The PDK used here is ASAP7 with modified .lib files: the timing, capacitance and power values were changed, while the .lef, .gds and wire RC files are unchanged. All results below are for the modified .lib, and differ from what the original PDK gives.

===== config.mk =====
export PLATFORM = asap7
export DESIGN_NAME = lui_issue_buffer
export DESIGN_NICKNAME = d
export VERILOG_FILES = /design/src/rtl/lui_issue_buffer.sv
export SDC_FILE = /design/constraint.sdc
export NUM_CORES = 1
export LEC_CHECK = 0
export ABC_CLOCK_PERIOD_IN_PS = 590
export BUFFER_PORTS_ARGS = -buffer_cell BUFx2_ASAP7_75t_R
export CAP_MARGIN = 15
export CORE_MARGIN = 2
export CORE_UTILIZATION = 45
export CORNER = TC
export DETAILED_ROUTE_END_ITERATION = 16
export GPL_ROUTABILITY_DRIVEN = 0
export PLACE_DENSITY = 0.69
export SYNTH_ARGS = -nofsm -noshare
export SYNTH_HDL_FRONTEND = slang
export SYNTH_SLANG_ARGS = --single-unit
export TC_NLDM_LIB_FILES = /design/modified/asap7sc7p5t_AO_RVT_TT_nldm_211120.lib /design/modified/asap7sc7p5t_INVBUF_RVT_TT_nldm_220122.lib /design/modified/asap7sc7p5t_OA_RVT_TT_nldm_211120.lib /design/modified/asap7sc7p5t_SIMPLE_RVT_TT_nldm_211120.lib /design/modified/asap7sc7p5t_SEQ_RVT_TT_nldm_220123.lib
export TNS_END_PERCENT = 1

===== constraint.sdc =====
# times in ps, capacitances in fF
create_clock -name Clock -period 590 [get_ports Clock]
set_input_delay 118 -clock Clock [delete_from_list [all_inputs] [get_ports Clock]]
set_output_delay 118 -clock Clock [all_outputs]
set_load 1 [all_outputs]

===== src/rtl/lui_issue_buffer.sv =====
// lui_issue_buffer: EX-stage LUI result builder with a 2-entry skid buffer feeding the LUI pipeline register
// Ports:
//   Clock, Reset            rising-edge clock, asynchronous active-low reset
//   in_valid/in_ready       ID handshake; in_imm, in_rt, in_is_lui carry the request
//   flush                   drops every buffered entry at the next edge
//   out_ready/out_valid     downstream handshake; out_data/out_rt present the head entry
//   out_we, out_tick        strobes for the downstream register, raised only when a LUI pops
//   lui_count               saturating count of retired LUIs
module lui_issue_buffer #(
  parameter int NrOfBits = 32,
  parameter int ImmBits  = 16,
  parameter int CntBits  = 16
) (
  input  logic                Clock,
  input  logic                Reset,
  input  logic                in_valid,
  output logic                in_ready,
  input  logic [ImmBits-1:0]  in_imm,
  input  logic [4:0]          in_rt,
  input  logic                in_is_lui,
  input  logic                flush,
  input  logic                out_ready,
  output logic                out_valid,
  output logic [NrOfBits-1:0] out_data,
  output logic [4:0]          out_rt,
  output logic                out_we,
  output logic                out_tick,
  output logic [CntBits-1:0]  lui_count
);
  typedef enum logic [1:0] {EMPTY, ONE, FULL} state_t;
  state_t state_q, state_d;
  logic rdy_q, push, pop, head_lui, sec_lui;
  logic [NrOfBits-1:0] new_data, sec_data;
  logic [4:0] sec_rt;
  logic load_new, load_sec, load_skid;
  // Shift form keeps the zero fill legal even when NrOfBits == ImmBits.
  assign new_data = NrOfBits'(in_imm) << (NrOfBits - ImmBits);
  always_ff @(posedge Clock or negedge Reset)
    if (!Reset) begin
      state_q <= EMPTY;
      rdy_q   <= 1'b0;
    end else begin
      state_q <= state_d;
      rdy_q   <= 1'b1;
    end
  always_comb
    state_d = flush              ? EMPTY :
              (state_q == EMPTY) ? (push ? ONE : EMPTY) :
              (state_q == ONE)   ? ((push && !pop) ? FULL : (pop && !push) ? EMPTY : ONE) :
                                   (pop ? ONE : FULL);
  always_comb begin
    out_valid = state_q != EMPTY;
    in_ready  = rdy_q && state_q != FULL && !flush;
    push      = in_valid && in_ready;
    pop       = out_valid && out_ready;
    out_we    = pop && head_lui;
    out_tick  = out_we;
  end
  // The head lives directly in the output registers so it holds its last value when empty.
  assign load_new  = !flush && push && (state_q == EMPTY || pop);
  assign load_sec  = !flush && pop && state_q == FULL;
  assign load_skid = !flush && push && !pop && state_q == ONE;
  always_ff @(posedge Clock or negedge Reset)
    if (!Reset) begin
      out_data  <= '0;
      out_rt    <= '0;
      head_lui  <= 1'b0;
      sec_data  <= '0;
      sec_rt    <= '0;
      sec_lui   <= 1'b0;
      lui_count <= '0;
    end else begin
      if (load_new) begin
        out_data <= new_data;
        out_rt   <= in_rt;
        head_lui <= in_is_lui;
      end else if (load_sec) begin
        out_data <= sec_data;
        out_rt   <= sec_rt;
        head_lui <= sec_lui;
      end
      if (load_skid) begin
        sec_data <= new_data;
        sec_rt   <= in_rt;
        sec_lui  <= in_is_lui;
      end
      if (out_we && lui_count != '1)
        lui_count <= lui_count + CntBits'(1);
    end
endmodule


===== asap7_excerpts/config.mk =====
# Some lines of asap7/config.mk
# A value set with ?= is a default, which the design's own settings replace.
export DONT_USE_CELLS          = *x1p*_ASAP7* *xp*_ASAP7*
export DONT_USE_CELLS          += SDF* ICG*
export IO_PLACER_H             ?= M4
export IO_PLACER_V             ?= M5
export MIN_ROUTING_LAYER       ?= M2
export MIN_CLK_ROUTING_LAYER   ?= M4
export MAX_ROUTING_LAYER       ?= M7

===== asap7_excerpts/tech.lef =====
# Some lines of asap7/lef/asap7_tech_1x_201209.lef
LAYER M1
  TYPE ROUTING ;
  DIRECTION VERTICAL ;
  PITCH 0.036 ;
  WIDTH 0.018 ;
END M1
LAYER M2
  TYPE ROUTING ;
  DIRECTION HORIZONTAL ;
  WIDTH 0.018 ;
  PITCH 0.045 0.036 ;
END M2
LAYER M3
  TYPE ROUTING ;
  DIRECTION VERTICAL ;
  PITCH 0.036 ;
  WIDTH 0.018 ;
END M3
LAYER M4
  TYPE ROUTING ;
  DIRECTION HORIZONTAL ;
  PITCH 0.048 ;
  WIDTH 0.024 ;
END M4
LAYER M5
  TYPE ROUTING ;
  DIRECTION VERTICAL ;
  PITCH 0.048 ;
  WIDTH 0.024 ;
END M5
LAYER M6
  TYPE ROUTING ;
  DIRECTION HORIZONTAL ;
  PITCH 0.064 ;
  WIDTH 0.032 ;
END M6
LAYER M7
  TYPE ROUTING ;
  DIRECTION VERTICAL ;
  PITCH 0.064 ;
  WIDTH 0.032 ;
  TYPE ROUTING ;
  DIRECTION VERTICAL ;
END M7
# Some lines of asap7/lef/asap7sc7p5t_28_R_1x_220121a.lef
SITE asap7sc7p5t
  CLASS CORE ;
  SIZE 0.054 BY 0.270 ;
END asap7sc7p5t

===== asap7_excerpts/setRC.tcl =====
# Some lines of asap7/setRC.tcl
# kohm/um and fF/um, for estimates until the routed wires are extracted.
set_layer_rc -layer M2 -resistance 4.62311E-02 -capacitance 1.84542E-01
set_layer_rc -layer M3 -resistance 3.63251E-02 -capacitance 1.53955E-01
set_layer_rc -layer M4 -resistance 2.03083E-02 -capacitance 1.89434E-01
set_layer_rc -layer M5 -resistance 1.93005E-02 -capacitance 1.71593E-01
set_layer_rc -layer M6 -resistance 1.18619E-02 -capacitance 1.76146E-01
set_layer_rc -layer M7 -resistance 1.25311E-02 -capacitance 1.47030E-01
set_wire_rc -signal -resistance 3.23151E-02 -capacitance 1.73323E-01
set_wire_rc -clock -resistance 5.13971E-02 -capacitance 1.44549E-01

===== asap7_excerpts/modified/cells.lib =====
/* Modified .lib (not the original ASAP7 values) */
/* Excerpt of the modified library that the flow read. It holds, for a selection of cell families,
   the type with the most total area after synthesis (run 1). Some cells of the worst setup path
   after layout (run 1) are included. Delay tables are given for some arcs of that path, cut to the
   rows and columns near its slews and loads. Further tables are examples, with their first few
   index points only. All files have the units and conditions of the first. Everything else is left
   out. */
/* /design/modified/asap7sc7p5t_AO_RVT_TT_nldm_211120.lib (modified) */
library (asap7sc7p5t_AO_RVT_TT_nldm_211120) {
  delay_model : table_lookup;
  capacitive_load_unit (1,ff);
  leakage_power_unit : "1pW";
  time_unit : "1ps";
  voltage_unit : "1V";
  nom_voltage : 0.7;
  lu_table_template (delay_template_7x7_x1) {
    variable_1 : input_net_transition;
    variable_2 : total_output_net_capacitance;
  }
  power_lut_template (power_template_7x7_x1) {
    variable_1 : input_transition_time;
    variable_2 : total_output_net_capacitance;
  }
  cell (AO221x1_ASAP7_75t_R) {
    area : 0.1458;
    leakage_power () {
      value : 88.2132;
    }
    pin (Y) {
      direction : output;
      function : "(A1 * A2) + (B1 * B2) + (C)";
      timing () {
        related_pin : "A1";
        timing_sense : positive_unate;
        timing_type : combinational;
        cell_rise (delay_template_7x7_x1) {
          index_1 ("5, 10, 20");
          index_2 ("0.72, 1.44");
          values ( \
            "39.7496, 45.657", \
            "41.9863, 47.8885", \
            "47.0516, 52.9675" \
          );
        }
      }
      internal_power () {
        related_pin : "C";
        when : "(!A1 * !A2 * !B1 * !B2)";
        rise_power (power_template_7x7_x1) {
          index_1 ("5, 10");
          index_2 ("0.72, 1.44");
          values ( \
            "0.0881317, 0.0916753", \
            "0.0860142, 0.0894058" \
          );
        }
      }
    }
    pin (A1) {
      direction : input;
      capacitance : 0.391685;
      rise_capacitance : 0.385884;
      fall_capacitance : 0.391685;
    }
    pin (A2) {
      direction : input;
      capacitance : 0.363213;
      rise_capacitance : 0.361375;
      fall_capacitance : 0.363213;
    }
    pin (B1) {
      direction : input;
      capacitance : 0.429804;
      rise_capacitance : 0.429645;
      fall_capacitance : 0.429804;
    }
    pin (B2) {
      direction : input;
      capacitance : 0.402512;
      rise_capacitance : 0.402512;
      fall_capacitance : 0.397906;
    }
    pin (C) {
      direction : input;
      capacitance : 0.399776;
      rise_capacitance : 0.394459;
      fall_capacitance : 0.399776;
    }
  }
}
/* /design/modified/asap7sc7p5t_INVBUF_RVT_TT_nldm_220122.lib (modified) */
library (asap7sc7p5t_INVBUF_RVT_TT_nldm_211120) {
  lu_table_template (delay_template_7x7_x1) {
    variable_1 : input_net_transition;
    variable_2 : total_output_net_capacitance;
  }
  power_lut_template (power_template_7x7_x1) {
    variable_1 : input_transition_time;
    variable_2 : total_output_net_capacitance;
  }
  cell (BUFx2_ASAP7_75t_R) {
    area : 0.0729;
    leakage_power () {
      value : 105.048;
    }
    pin (Y) {
      direction : output;
      function : "A";
      timing () {
        related_pin : "A";
        timing_sense : positive_unate;
        timing_type : combinational;
        cell_rise (delay_template_7x7_x1) {
          index_1 ("40, 80, 160");
          index_2 ("1.44, 2.88");
          values ( \
            "38.1282, 42.8352", \
            "48.2662, 53.1134", \
            "61.617, 66.8883" \
          );
        }
      }
    }
    pin (A) {
      direction : input;
      capacitance : 0.432766;
      rise_capacitance : 0.432766;
      fall_capacitance : 0.432726;
    }
  }
  cell (INVx1_ASAP7_75t_R) {
    area : 0.04374;
    leakage_power () {
      value : 56.2747;
    }
    pin (Y) {
      direction : output;
      function : "!A";
      timing () {
        related_pin : "A";
        timing_sense : negative_unate;
        timing_type : combinational;
        cell_rise (delay_template_7x7_x1) {
          index_1 ("40, 80");
          index_2 ("0.72, 1.44, 2.88, 5.76");
          values ( \
            "15.533, 20.4916, 27.9537, 39.5623", \
            "20.873, 27.8421, 38.3533, 53.7764" \
          );
        }
      }
      internal_power () {
        related_pin : "A";
        rise_power (power_template_7x7_x1) {
          index_1 ("5, 10");
          index_2 ("0.72, 1.44");
          values ( \
            "0.134949, 0.13848", \
            "0.129023, 0.132354" \
          );
        }
      }
    }
    pin (A) {
      direction : input;
      capacitance : 0.526939;
      rise_capacitance : 0.526939;
      fall_capacitance : 0.5267;
    }
  }
}
/* /design/modified/asap7sc7p5t_OA_RVT_TT_nldm_211120.lib (modified) */
library (asap7sc7p5t_OA_RVT_TT_nldm_211120) {
  lu_table_template (delay_template_7x7_x1) {
    variable_1 : input_net_transition;
    variable_2 : total_output_net_capacitance;
  }
  cell (OA21x2_ASAP7_75t_R) {
    area : 0.10206;
    leakage_power () {
      value : 140.479;
    }
    pin (Y) {
      direction : output;
      function : "(A1 * B) + (A2 * B)";
      timing () {
        related_pin : "A1";
        timing_sense : positive_unate;
        timing_type : combinational;
        cell_rise (delay_template_7x7_x1) {
          index_1 ("20, 40");
          index_2 ("5.76, 11.52, 23.04");
          values ( \
            "39.8035, 52.8752, 78.3757", \
            "46.0517, 59.1939, 84.7271" \
          );
        }
      }
    }
    pin (A1) {
      direction : input;
      capacitance : 0.443747;
      rise_capacitance : 0.437716;
      fall_capacitance : 0.443747;
    }
    pin (A2) {
      direction : input;
      capacitance : 0.467913;
      rise_capacitance : 0.467139;
      fall_capacitance : 0.467913;
    }
    pin (B) {
      direction : input;
      capacitance : 0.458123;
      rise_capacitance : 0.458123;
      fall_capacitance : 0.452089;
    }
  }
}
/* /design/modified/asap7sc7p5t_SIMPLE_RVT_TT_nldm_211120.lib (modified) */
library (asap7sc7p5t_SIMPLE_RVT_TT_nldm_211120) {
  lu_table_template (delay_template_7x7_x1) {
    variable_1 : input_net_transition;
    variable_2 : total_output_net_capacitance;
  }
  cell (AND2x2_ASAP7_75t_R) {
    area : 0.08748;
    leakage_power () {
      value : 202.211;
    }
    pin (Y) {
      direction : output;
      function : "(A * B)";
      timing () {
        related_pin : "A";
        timing_sense : positive_unate;
        timing_type : combinational;
        cell_rise (delay_template_7x7_x1) {
          index_1 ("5, 10, 20");
          index_2 ("1.44, 2.88");
          values ( \
            "24.9194, 29.5145", \
            "26.4728, 31.054", \
            "29.4333, 34.0067" \
          );
        }
      }
    }
    pin (A) {
      direction : input;
      capacitance : 0.391494;
      rise_capacitance : 0.391494;
      fall_capacitance : 0.380783;
    }
    pin (B) {
      direction : input;
      capacitance : 0.426321;
      rise_capacitance : 0.42608;
      fall_capacitance : 0.426321;
    }
  }
  cell (NAND2x1_ASAP7_75t_R) {
    area : 0.08748;
    leakage_power () {
      value : 99.4467;
    }
    pin (Y) {
      direction : output;
      function : "(!A) + (!B)";
      timing () {
        related_pin : "A";
        timing_sense : negative_unate;
        timing_type : combinational;
        cell_rise (delay_template_7x7_x1) {
          index_1 ("5, 10");
          index_2 ("0.72, 1.44, 2.88");
          values ( \
            "13.2827, 17.0769, 24.4772", \
            "15.4784, 19.3971, 26.7727" \
          );
        }
      }
    }
    pin (A) {
      direction : input;
      capacitance : 1.11891;
      rise_capacitance : 1.11891;
      fall_capacitance : 1.07799;
    }
    pin (B) {
      direction : input;
      capacitance : 1.11907;
      rise_capacitance : 1.11739;
      fall_capacitance : 1.11907;
    }
  }
  cell (NOR2x1_ASAP7_75t_R) {
    area : 0.08748;
    leakage_power () {
      value : 81.2422;
    }
    pin (Y) {
      direction : output;
      function : "(!A * !B)";
      timing () {
        related_pin : "A";
        timing_sense : negative_unate;
        timing_type : combinational;
        cell_rise (delay_template_7x7_x1) {
          index_1 ("5, 10");
          index_2 ("0.72, 1.44");
          values ( \
            "9.4011, 12.243", \
            "10.9242, 13.7885" \
          );
        }
      }
    }
    pin (A) {
      direction : input;
      capacitance : 0.89121;
      rise_capacitance : 0.857731;
      fall_capacitance : 0.89121;
    }
    pin (B) {
      direction : input;
      capacitance : 0.90529;
      rise_capacitance : 0.90529;
      fall_capacitance : 0.903092;
    }
  }
  cell (OR3x1_ASAP7_75t_R) {
    area : 0.08748;
    leakage_power () {
      value : 69.1505;
    }
    pin (Y) {
      direction : output;
      function : "(A) + (B) + (C)";
      timing () {
        related_pin : "A";
        timing_sense : positive_unate;
        timing_type : combinational;
        cell_rise (delay_template_7x7_x1) {
          index_1 ("5, 10");
          index_2 ("0.72, 1.44");
          values ( \
            "13.3047, 16.365", \
            "14.9804, 18.0349" \
          );
        }
      }
    }
    pin (A) {
      direction : input;
      capacitance : 0.627;
      rise_capacitance : 0.627;
      fall_capacitance : 0.624777;
    }
    pin (B) {
      direction : input;
      capacitance : 0.586246;
      rise_capacitance : 0.574248;
      fall_capacitance : 0.586246;
    }
    pin (C) {
      direction : input;
      capacitance : 0.586549;
      rise_capacitance : 0.573431;
      fall_capacitance : 0.586549;
    }
  }
  cell (TIEHIx1_ASAP7_75t_R) {
    area : 0.04374;
    leakage_power () {
      value : 0.94698;
    }
    pin (H) {
      direction : output;
      function : "1";
    }
  }
  cell (XNOR2x2_ASAP7_75t_R) {
    area : 0.16038;
    leakage_power () {
      value : 255.46;
    }
    pin (Y) {
      direction : output;
      function : "(A * B) + (!A * !B)";
      timing () {
        related_pin : "A";
        timing_sense : positive_unate;
        timing_type : combinational;
        when : "B";
        cell_rise (delay_template_7x7_x1) {
          index_1 ("5, 10, 20");
          index_2 ("1.44, 2.88, 5.76");
          values ( \
            "23.9082, 27.943, 34.8722", \
            "25.1688, 29.2031, 36.1336", \
            "27.6232, 31.6442, 38.5489" \
          );
        }
      }
    }
    pin (A) {
      direction : input;
      capacitance : 0.84621;
      rise_capacitance : 0.842502;
      fall_capacitance : 0.84621;
    }
    pin (B) {
      direction : input;
      capacitance : 0.818103;
      rise_capacitance : 0.818103;
      fall_capacitance : 0.72712;
    }
  }
}
/* /design/modified/asap7sc7p5t_SEQ_RVT_TT_nldm_220123.lib (modified) */
library (asap7sc7p5t_SEQ_RVT_TT_nldm_220123) {
  lu_table_template (delay_template_7x7) {
    variable_1 : input_net_transition;
    variable_2 : total_output_net_capacitance;
  }
  power_lut_template (passive_power_template_7x1) {
    variable_1 : input_transition_time;
  }
  cell (DFFASRHQNx1_ASAP7_75t_R) {
    area : 0.37908;
    leakage_power () {
      value : 424.176;
    }
    pin (QN) {
      direction : output;
      function : "IQN";
      timing () {
        related_pin : "CLK";
        timing_sense : non_unate;
        timing_type : rising_edge;
        cell_fall (delay_template_7x7) {
          index_1 ("40, 80, 160");
          index_2 ("0.72, 1.44, 2.88");
          values ( \
            "69.978, 76.4589, 86.551", \
            "79.0787, 85.5811, 95.6761", \
            "91.585, 98.0382, 108.119" \
          );
        }
      }
    }
    pin (CLK) {
      direction : input;
      capacitance : 0.518447;
      rise_capacitance : 0.518447;
      fall_capacitance : 0.516428;
      internal_power () {
        when : "(!D * !RESETN * !SETN * !QN)";
        rise_power (passive_power_template_7x1) {
          index_1 ("5, 10, 20");
          values ( \
            "0.291045, 0.287878, 0.282559" \
          );
        }
      }
    }
    pin (D) {
      direction : input;
      capacitance : 0.62908;
      rise_capacitance : 0.62908;
      fall_capacitance : 0.625806;
    }
    pin (RESETN) {
      direction : input;
      capacitance : 0.828565;
      rise_capacitance : 0.828565;
      fall_capacitance : 0.825803;
    }
    pin (SETN) {
      direction : input;
      capacitance : 1.20898;
      rise_capacitance : 1.20651;
      fall_capacitance : 1.20898;
    }
    ff (IQN,IQNN) {
      clear : "!SETN";
      clocked_on : "CLK";
      next_state : "!D";
      preset : "!RESETN";
    }
  }
}

Results with the modified .lib:
Word-level counts from Yosys, hierarchy flattened
Cells that the tools add are included.

storage, ports and cells
  input port bits = 27
  bits in registers = 79
  word-level logic and storage cells = 48
  output and inout bits = 57

operators by class
  $add $sub $neg = 1
  multiplexer cells = 13
  equal/unequal tests = 4
  reductions and logical operators = 21

operators by type and width
  kind                     number
  $mux W32                 2
  $add A16 B1 Y16 const B  1
  $ne A16 B16 Y1 const B   1
  $logic_and A1 B1 Y1      14
  $mux W2                  5
  $mux W5                  2
  $mux W1                  4
  $reduce_bool A2 Y1       2
  $logic_not A1 Y1         3
  $eq A2 B1 Y1 const B     1
  $eq A2 B2 Y1 const B     1
  $logic_not A2 Y1         1
  $ne A2 B2 Y1 const B     1
  $logic_or A1 B1 Y1       1

Logic depth before layout (Yosys ltp)
Gate-level depths: netlist (run 1).

  depth after elaboration = 11
  mapped depth = 8
  mapped depth without buffers = 5

Worst setup path before layout (run 1)
Ideal clock, no wire load.

  path type = input to register
  start point = in out_ready
  end point = reg out_data[16]
  required time = 569.0 ps
  slack = 220.8 ps
  buffers on the path = 3
  arrival time = 348.2 ps
  stages = 8
  library setup time = 21.0 ps
  cell sequence = AO21x1 > OA211x2 > AO21x1 > BUFx6f > BUFx12f > NOR2x1 > AO221x1 > BUFx3

between the ends
  word-level cells in the longest chain between the ends = 4
  elaborated cells on any way between the ends = 7
  classes of those cells = mux: 1; reduce/logical: 6

ends and longest elaborated chain
  what                                                       line    source
  from (decl)                                                22      input logic out_ready,
  $logic_and A1 B1 Y1 *                                      55      pop = out_valid && out_ready;
  $logic_or A1 B1 Y1 or $logic_and A1 B1 Y1 (tied branches)  60, 61
  $logic_and A1 B1 Y1 (on tied branches)                     60, 61
  $mux W32 or $reduce_bool A2 Y1 (tied branches)             --
  to (signal assigned)                                       74      out_data <= new_data;
  to (signal assigned)                                       78      out_data <= sec_data;
  to (decl)                                                  24      output logic [NrOfBits-1:0] out_data,

Every way passes the cells marked *; elsewhere a longest branch is shown, timed or not.
A chain may end at the register's enable or synchronous reset.

Final worst setup path (run 1)
  start point = reg state_q[0]
  end point = out in_ready

between the ends
  word-level cells in the longest chain between the ends = 3

ends and longest elaborated chain
  what                              line  source
  from (decl)                       31    state_t state_q, state_d;
  from (signal assigned)            43    state_q <= state_d;
  $ne A2 B2 Y1                      53    in_ready = rdy_q && state_q != FULL && !flush;
  $logic_and A1 B1 Y1 (2 in a row)  53
  to (decl)                         17    output logic in_ready,

Every way passes these cells.

Cells and area after synthesis (run 1), for the excerpt's cell types
cells by type
  cell type         number  area of all instances (um^2)
  DFFASRHQNx1       63      23.882
  AO221x1           22      3.208
  INVx1             65      2.843
  OA21x2            23      2.347
  BUFx2             30      2.187
  NOR2x1            25      2.187
  XNOR2x2           10      1.604
  OR3x1             9       0.787
  AND2x2            8       0.700
  NAND2x1           1       0.087
  TIEHIx1           1       0.044
  other types (15)  77      7.538
  total             334     47.414

Slew, load and delay along the final worst setup path (run 1)
Loads are pin plus wire capacitance. Wire resistance can move a delay away from a plain table lookup.

start of the path
  path type = register to output
  launch clock arrival = 88.3 ps

arc by arc
  cell type    timing arc  edges         input wire delay (ps)  input slew (ps)  fanout  load (fF)  arc delay (ps)  output arrival (ps)
  DFFASRHQNx1  CLK -> QN   rise -> fall  0.0                    46.1             5       2.85       87.6            176.0
  INVx1        A -> Y      fall -> rise  0.2                    42.4             5       2.65       27.3            203.4
  OA21x2       A1 -> Y     rise -> rise  0.2                    32.8             24      17.15      67.6            271.2
  BUFx2        A -> Y      rise -> rise  4.2                    95.3             1       1.26       50.2            325.5

at the end point
  arrival time = 325.7 ps
  required time = 472.0 ps
  slack = 146.3 ps

Results with the modified .lib:
==> results by group, run 1 <==
Cells and area
  • Most frequent cells in the layout: BUFx2 (75), INVx1 (65), TIEHIx1 (64)
  • Nets: 465
  • Share of cells above drive strength 1: 29.9%
  • Area growth from synthesis to layout: 14.9%
  • Diodes inserted: 0
  • Most common library cell in the layout ignoring fill and taps: BUFx2

Timing
  • Worst rel slew slack: 37.8%
  • Setup_tns: 0 ps
  • Slew @ Worst Pin: 199 ps
  • Tcrit/Tclk final: 75.2%
  • Final count of negative-setup-slack endpoints: 0
  • Setup WS post-layout: 146 ps
  • Minimum clock period: 444 ps
  • Skew final: 8.82 ps
  • Fmax: 2250 MHz
  • Hold Vio Cnt, Final: 0
  • Pins Over Slew Limit: 0
  • RSZ-0062 raised after global routing: no

Power
  • Pwr dens: 6710 nW/µm²
  • LEAKAGE: 33.2 nW
  • Final Power: 0.366 mW
  • VDD IR max: 2.04 mV

Hold path
  • Hold depth: 2
  • Hold Path Class: input pin to flip-flop

Critical path
  • Startpoint types: flip-flop
  • CP Cell Sequence: INVx1 -> OA21x2 -> BUFx2
  • Critical path depth in cells: 3
  • Critical path's top delay family: flip-flops
  • Arrival time worst endpoint: 326 ps
  • Worst path bufs/invs: 2
  • Critical path's slowest cell: DFFASRHQNx1
  • Reg2Reg Depth: 5
  • CP endpoint kind: primary output
  • Required time of the critical path: 472 ps
  • Worst stage delay on the critical path: 88 ps
  • WS Path Type: flip-flop to primary output
  • Maximum fanout along the worst path: 24

Clocking
  • Max clock buf depth: 2
  • H-tree depth: 3
  • CTS tree: built
  • Post-CTS resize count: 0
  • CTS Buf Count: 9
  • Post CTS Setup Buffer Count: 0
  • Hold-fix buffers at CTS: 0
  • CTS clk-pin slew, worst paths: 48 ps
  • TritonCTS sink count: 63
  • Clock Latency Late Sink: 89 ps
  • CTS root buf: BUFx2

Global route
  • Grt ovf: 0
  • Vias in the first global route: 3033
  • First-pass GRT wire length: 1560 µm
  • Largest net degree at the start of global routing: 42
  • GRT Overall Usage: 5.92%

Drt
  • WL M2: 348 µm
  • DR iter-0 viols: 97
  • Via Count: 3180
  • Drt wl/cell: 1.89 µm
  • DRT antenna net count: 0
  • WL M4: 105 µm
  • DR top layer: M5
  • Drt total wl: 973 µm
  • M3 WL: 462 µm
  • Drt pass-1 iters: 4
  • Drt drc: 0
  • Via/cell ratio: 6.16

Die
  • Starting density of the core: 46.5%
  • Core Region: 102 µm²
  • Boundary Pins: 84
  • Die height: 14.3 µm
  • FP Rows: 37
  • Die W: 14.3 µm
  • Die area: 203 µm²

Yosys
  • Mapped Area: 47.4 µm²
  • Seq/Total Area, Yosys: 50.4%
  • Distinct cells, synth: 26
  • Mapped Cells: 334
  • Post-Syn Area per Cell: 0.142 µm²
  • Register bit count reported by yosys: 63
  • Synth Warn #: 1

Place
  • DP Worst Slack: 163 ps
  • DPL Wire Length: 694 µm
  • IO Port Bufs: 67

Run status
  • Outcome: completed

Job
  • Max-cap violations: 0
## metrics by stage
stage / instances / hold WS (ps) / instance area, µm² / util, %
2_1_floorplan: 412 / 61.8 / 50.8 / -
4_1_cts: 516 / 45.8 / 54.5 / 53.4
5_1_grt: 516 / 38.6 / 54.5 / 53.4
6_report: 516 / 49.0 / 54.5 / 53.4
3_5_place_dp: 501 / 67.2 / 53.4 / 52.4
3_3_place_gp: 501 / 66.8 / 53.4 / 52.4
## logic make-up (layout without fill, tap and decap cells)
kind of cell | after synthesis | in the layout | synth area share, %
DFF | 63 | 63 | 50.4
other | 2 | 80 | 0.185
AOI/OAI and AO/OA | 82 | 82 | 19.2
and+or+nand+nor | 56 | 56 | 10.7
xor gates and xnor gates | 10 | 10 | 3.38
buffers and inverters | 121 | 151 | 16.2
## worst paths after layout
path	start	to	slack, ps
max reg2reg	state_q[1]	out_data[26]	211
min reg2reg	lui_count[15]	lui_count[15]	63
max	state_q[0]	in_ready	146
max in group asynchronous	Reset	out_data[25]	378
min in group asynchronous	Reset	sec_data[19]	50
min	in_rt[0]	sec_rt[0]	49
## cell usage after synthesis
cell type / number / area [µm²]
XNOR2x2: 10 / 1.60
OR5x1: 2 / 0.233
OAI21x1: 6 / 0.700
TIEHIx1: 1 / 0.0437
AND4x1: 2 / 0.204
DFFASRHQNx1: 63 / 23.9
BUFx12f: 2 / 0.525
BUFx2: 30 / 2.19
AO22x1: 1 / 0.131
AND3x1: 2 / 0.175
TIELOx1: 1 / 0.0437
OA211x2: 2 / 0.233
INVx1: 65 / 2.84
BUFx3: 22 / 1.92
AOI21x1: 1 / 0.117
NOR2x1: 25 / 2.19
BUFx6f: 1 / 0.146
AND2x2: 8 / 0.700
OR2x2: 2 / 0.175
OR3x1: 9 / 0.787
AO21x1: 27 / 2.36
INVx2: 1 / 0.0583
AO221x1: 22 / 3.21
NAND2x1: 1 / 0.0875
OR4x1: 5 / 0.510
OA21x2: 23 / 2.35
## routing by layer
layer,GRT usage [%],vias up
M1,-,1169
M2,12.2,1740
M3,11.2,210
M4,2.71,61
M5,3.10,0
M6,0,0
M7,0,-
## layout make-up
type                            instances  area [µm²]
Inverter                               66        2.90
Fill cell                             567        47.5
Clock inverter                          6       0.423
Multi-Input combinational cell        148        15.8
Sequential cell                        63        23.9
Clock buffer                            9       0.656
Timing Repair Buffer                   70        5.16
Tie cell                               80        3.50
Tap cell                               74        2.16
## sequential cells by signal, indices dropped and copies added (netlist names)
register / count
out_data: 16
out_rt: 5
lui_count: 16
head_lui: 1
state_q: 2
sec_lui: 1
sec_data: 16
sec_rt: 5
rdy_q: 1
## where the power goes
group,leakage [nW],internal (mW),total (mW),switching [mW]
clock,0.951,0.0268,0.0743,0.0475
sequential,16.0,0.159,0.177,0.0180
combinational,16.2,0.0671,0.114,0.0473
No activity file was read; power rests on OpenSTA's default activity.
==> inputs of run 2 (changes only) <==
- ABC_CLOCK_PERIOD_IN_PS: 590 -> 410
- clock period: 590 -> 410 ps (I/O delays scaled with it)
Results with the modified .lib:
==> run 2 against run 1 <==
Against the previous run: clock-buffer cell count up 1; power up 48%; clock skew up 0.43 ps; critical path depth up 1; sequential share of layout area down 0.55 points; cell area up 1.3%; clock power up 64%; final cell count up 0.97%; routed wire length down 1.2%; worst hold slack worse by 41 ps; largest power group unchanged; highest routed layer unchanged.
==> results by group, run 2 (synthesis results as in run 1) <==
Place
  • IO Port Bufs: 67
  • DPL Wire Length: 697 µm
  • DP Worst Slack: 51.3 ps

Global route
  • GRT Overall Usage: 5.75%
  • Largest net degree at the start of global routing: 33
  • Vias in the first global route: 2971
  • Grt ovf: 0
  • First-pass GRT wire length: 1520 µm

Drt
  • M3 WL: 452 µm
  • Drt total wl: 961 µm
  • WL M4: 99 µm
  • Via/cell ratio: 6.05
  • Via Count: 3151
  • DRT antenna net count: 0
  • Drt wl/cell: 1.84 µm
  • Drt drc: 0
  • WL M2: 351 µm
  • Drt pass-1 iters: 4
  • DR iter-0 viols: 102

Clocking
  • H-tree depth: 3
  • Hold-fix buffers at CTS: 0
  • CTS Buf Count: 9
  • CTS clk-pin slew, worst paths: 51 ps
  • CTS tree: built
  • Clock Latency Late Sink: 89 ps
  • Post-CTS resize count: 0
  • Max clock buf depth: 2
  • TritonCTS sink count: 63
  • CTS root buf: BUFx2
  • Post CTS Setup Buffer Count: 0

Timing
  • Final count of negative-setup-slack endpoints: 0
  • RSZ-0062 raised after global routing: no
  • Setup WS post-layout: 23.9 ps
  • Setup_tns: 0 ps
  • Hold Vio Cnt, Final: 0
  • Fmax: 2590 MHz
  • Skew final: 9.26 ps
  • Pins Over Slew Limit: 0
  • Tcrit/Tclk final: 94.2%
  • Minimum clock period: 386 ps
  • Worst rel slew slack: 39.3%
  • Slew @ Worst Pin: 194 ps

Run status
  • Outcome: completed

Cells and area
  • # fillers: 562
  • Most frequent cells in the layout: BUFx2 (75), INVx1 (65), TIEHIx1 (64)
  • Share of cells above drive strength 1: 30.6%
  • Area growth from synthesis to layout: 16.3%
  • Top flop regs: lui_count: 16 flops, out_data: 16 flops, sec_data: 16 flops
  • Most common library cell in the layout ignoring fill and taps: BUFx2
  • Diodes inserted: 0
  • Nets: 469

Die
  • Die area: 203 µm²
  • Core Region: 102 µm²
  • Die height: 14.3 µm
  • Starting density of the core: 46.5%
  • FP Rows: 37
  • Die W: 14.3 µm
  • Boundary Pins: 84

Job
  • Max-cap violations: 0

Critical path
  • Startpoint types: flip-flop
  • Maximum fanout along the worst path: 6
  • Required time of the critical path: 328 ps
  • CP endpoint kind: primary output
  • Arrival time worst endpoint: 304 ps
  • WS Path Type: flip-flop to primary output

Power
  • Final Power: 0.541 mW
  • Pwr dens: 9820 nW/µm²
  • LEAKAGE: 34.2 nW
  • VDD IR max: 2.78 mV

Hold path
  • Hold Path Class: input pin to asynchronous set/reset pin
## run 2: layout make-up
type	instances	area, µm²	area share [%]
timing repair buffer	74	5.63	10.2
tie	80	3.50	6.35
tap	74	2.16	3.91
inverter	66	2.90	5.26
multi-input combinational	148	15.8	28.6
sequential	63	23.9	43.3
clock buffer	10	0.773	1.40
clock inverter	6	0.525	0.952
## run 2: per-stage QoR
step	util, %	hold slack (ps)	instances	area (µm²)
2_1_floorplan	-	58.5	412	50.8
3_3_place_gp	52.6	65.0	503	53.7
3_5_place_dp	52.6	65.0	503	53.7
4_1_cts	53.9	7.04	519	55.0
5_1_grt	54.1	2.90	521	55.1
6_report	54.1	7.58	521	55.1
## run 2: final timing paths
check | startpoint | end | slack [ps] | cells after the start
max in group asynchronous | Reset | lui_count[0] | 273 | 2
max | state_q[1] | out_we | 24 | 4
min in group Clock | in_imm[3] | sec_data[19] | 13 | 2
min | Reset | sec_data[19] | 8 | 1
min reg2reg | lui_count[15] | lui_count[15] | 64 | 1
max reg2reg | state_q[0] | sec_data[24] | 59 | 4
## run 2: critical path, cell delays in order (launching register included)
cell         delay (ps)
DFFASRHQNx1          92
AND2x2               42
OR3x1                37
INVx1                15
BUFx2                29
## run 2: layer usage
metal  part of all wire (%)  track usage, %
M5                      6.0            2.98
M7                        0               0
M4                       10            2.29
M3                       47            10.9
M2                       37            12.2
M6                        0               0
## run 2: where the power goes
part	switching, mW	internal [mW]	total [mW]	leakage, nW
combinational	0.0678	0.0976	0.165	16.9
clock	0.0730	0.0488	0.122	1.27
sequential	0.0256	0.228	0.254	16.0
total	0.166	0.375	0.541	34.2
==> inputs of run 3 (changes only) <==
- ABC_AREA: default -> 1
- PLACE_DENSITY: 0.69 -> 0.68
- TNS_END_PERCENT: 1 -> 100
Results with the modified .lib:
==> run 3 against run 2 <==
Against the previous run: fmax rose by 3.4%; die area rose by 19%; clock skew shrank 3.6 ps; synthesized cell count up 43%; sequential share of layout area is 8.9 points lower; cell area rose by 26%; routed wire length grew 20%; area after synthesis up 26%; first-iteration DRC count down 39%; power is 5.7% lower; via count increased by 23%; largest cell class is now multi-input combinational cells; largest power group unchanged.
==> results by group, run 3 <==
Run status
  • Outcome: completed

Clocking
  • Post CTS Setup Buffer Count: 0
  • Max clock buf depth: 2
  • Post-CTS resize count: 0
  • H-tree depth: 3
  • CTS Buf Count: 9
  • TritonCTS sink count: 63
  • Hold-fix buffers at CTS: 0
  • Clock Latency Late Sink: 87 ps
  • CTS clk-pin slew, worst paths: 31 ps
  • CTS root buf: BUFx4
  • CTS tree: built

Critical path
  • WS Path Type: flip-flop to primary output
  • Maximum fanout along the worst path: 4
  • CP endpoint kind: primary output
  • Startpoint types: flip-flop
  • Arrival time worst endpoint: 292 ps
  • Worst setup path start: state_q[1]
  • Reg-to-Reg Start: state_q[1]
  • Required time of the critical path: 328 ps

Cells and area
  • Post-route cell area: 69.5 µm²
  • Nets: 629
  • # fillers: 749
  • Util after Layout: 53.5%
  • Non-filler cells, final: 691
  • Diodes inserted: 0
  • Share of cells above drive strength 1: 18.9%
  • Top flop regs: lui_count: 16 flops, out_data: 16 flops, sec_data: 16 flops
  • Most frequent cells in the layout: INVx1 (119), NOR2x1 (115), BUFx2 (66)
  • Area growth from synthesis to layout: 16.0%
  • Most common library cell in the layout ignoring fill and taps: INVx1

Die
  • Boundary Pins: 84
  • Starting density of the core: 46.2%
  • Die W: 15.5 µm
  • Die height: 15.5 µm
  • FP Rows: 42
  • Core Region: 130 µm²
  • Die area: 241 µm²

Timing
  • Tcrit/Tclk final: 91.1%
  • Minimum clock period: 374 ps
  • Pins Over Slew Limit: 0
  • Worst rel slew slack: 49.1%
  • Slew @ Worst Pin: 163 ps
  • Hold Vio Cnt, Final: 0
  • Final count of negative-setup-slack endpoints: 0
  • Skew final: 5.64 ps
  • RSZ-0062 raised after global routing: no
  • Fmax: 2680 MHz
  • Setup_tns: 0 ps

Yosys
  • Mapped Area: 59.9 µm²
  • Biggest area consumer among synthesized cells: DFFASRHQNx1
  • Top FF cell, synth: DFFASRHQNx1
  • Register bit count reported by yosys: 63
  • Synth Warn #: 1
  • Area share of the largest cell type after synthesis: 39.9%
  • Post-Syn Area per Cell: 0.126 µm²
  • Synth async-reset ratio: 100%
  • Commonest cells in the netlist: INVx1 (119), NOR2x1 (115), DFFASRHQNx1 (63), OAI21x1 (51), NOR3x1 (29)
  • Seq/Total Area, Yosys: 39.9%
  • Mapped Cells: 476
  • Largest cells by area after synthesis: DFFASRHQNx1 (40%), NOR2x1 (17%), OAI21x1 (9.9%)
  • Distinct cells, synth: 30
  • Count leader, synth: INVx1

Drt
  • Via Count: 3880
  • DRT antenna net count: 0
  • DR iter-0 viols: 62
  • Drt wl/cell: 1.67 µm
  • Drt drc: 0
  • Via/cell ratio: 5.62
  • Drt total wl: 1150 µm
  • Drt pass-1 iters: 2

Hold path
  • Hold Path Class: input pin to flip-flop
  • Hold_sp: flush

Global route
  • M2 GRT Util: 13.3%
  • First-pass GRT wire length: 1870 µm
  • GR Layer Usage M4: 2.66%
  • Vias in the first global route: 3729
  • Busiest grt layer: M2
  • Largest net degree at the start of global routing: 64
  • Grt ovf: 0
  • GRT Overall Usage: 5.93%
  • M3 GRT Util: 11.3%

Power
  • LEAKAGE: 47.3 nW
  • Final Power: 0.510 mW
  • Pwr dens: 7340 nW/µm²
  • VDD IR max: 2.47 mV

Place
  • Placed cell area: 68.1 µm²
  • Cells after DPL: 675
  • DPL Wire Length: 857 µm
  • IO Port Bufs: 67

Job
  • Max-cap violations: 0
[run 3: changes by cell type after synthesis, moves of 27 or more]
| cell | change |
|---|---|
| AO21x1 | -27 |
| INVx1 | +54 |
| NAND2x1 | +27 |
| NOR2x1 | +90 |
| NOR3x1 | +29 |
| OAI21x1 | +45 |
[run 3: through the flow]
| stage | hold WS [ps] | setup slack [ps] |
|---|---|---|
| finish | 13.2 | 36.5 |
| global route | 6.88 | 22.7 |
| CTS | 10.5 | 33.7 |
| detailed placement | 68.4 | 61.8 |
| global placement | 68.1 | 68.2 |
| floorplan | 58.5 | 120 |
[run 3: cell families (layout without fill, tap and decap cells)]
kind of cell	after synthesis	in the layout	share of synthesized area (%)
flip-flops	63	63	39.9
buffers and inverters	160	213	14.8
AND/OR/NAND/NOR	187	187	31.8
XOR/XNOR	11	11	2.94
AO/OA/AOI/OAI	53	53	10.5
other	2	80	0.146
[run 3: final cells by class]
| class | instances | area (µm²) | share of cell area [%] |
|---|---|---|---|
| multi-input combinational | 251 | 27.1 | 39.0 |
| sequential | 63 | 23.9 | 34.4 |
| timing repair buffer | 73 | 5.60 | 8.06 |
| inverter | 124 | 5.53 | 7.95 |
| tie | 80 | 3.50 | 5.03 |
| tap | 84 | 2.45 | 3.52 |
| clock buffer | 10 | 1.04 | 1.49 |
| clock inverter | 6 | 0.408 | 0.587 |
[run 3: path summary, 6_finish.rpt]
kind                            endpoint  slack (ps)  cells after the start
hold reg to reg            lui_count[15]          66                      1
min in group asynchronous   out_data[19]          27                      2
max in group asynchronous   out_data[27]         333                      2
setup reg to reg            out_data[26]          61                      7
hold / removal                state_q[1]          13                      2
setup / recovery                  out_we          36                      5
[run 3: metal layers]
layer  part of all wire (%)  vias to the layer above  wire (µm)
M5                      3.6                        0         42
M7                        0                        -          0
M2                       41                     2092        468
M1                        -                     1536          -
M6                        0                        0          0
M3                       46                      198        534
M4                      9.3                       54        107
[run 3: worst max-delay path, stage by stage, from the launching register on]
cell and delay (ps):
DFFASRHQNx1 89, INVx2 17, NOR2x1 19, OR3x1 40, INVx4 12, BUFx2 27
[run 3: where the power goes]
| group | total [mW] | leakage [nW] | switching [mW] | internal, mW |
|---|---|---|---|---|
| combinational | 0.149 | 30.5 | 0.0754 | 0.0736 |
| sequential | 0.220 | 15.4 | 0.0224 | 0.198 |
| clock | 0.141 | 1.40 | 0.0698 | 0.0713 |
| total | 0.510 | 47.3 | 0.168 | 0.343 |
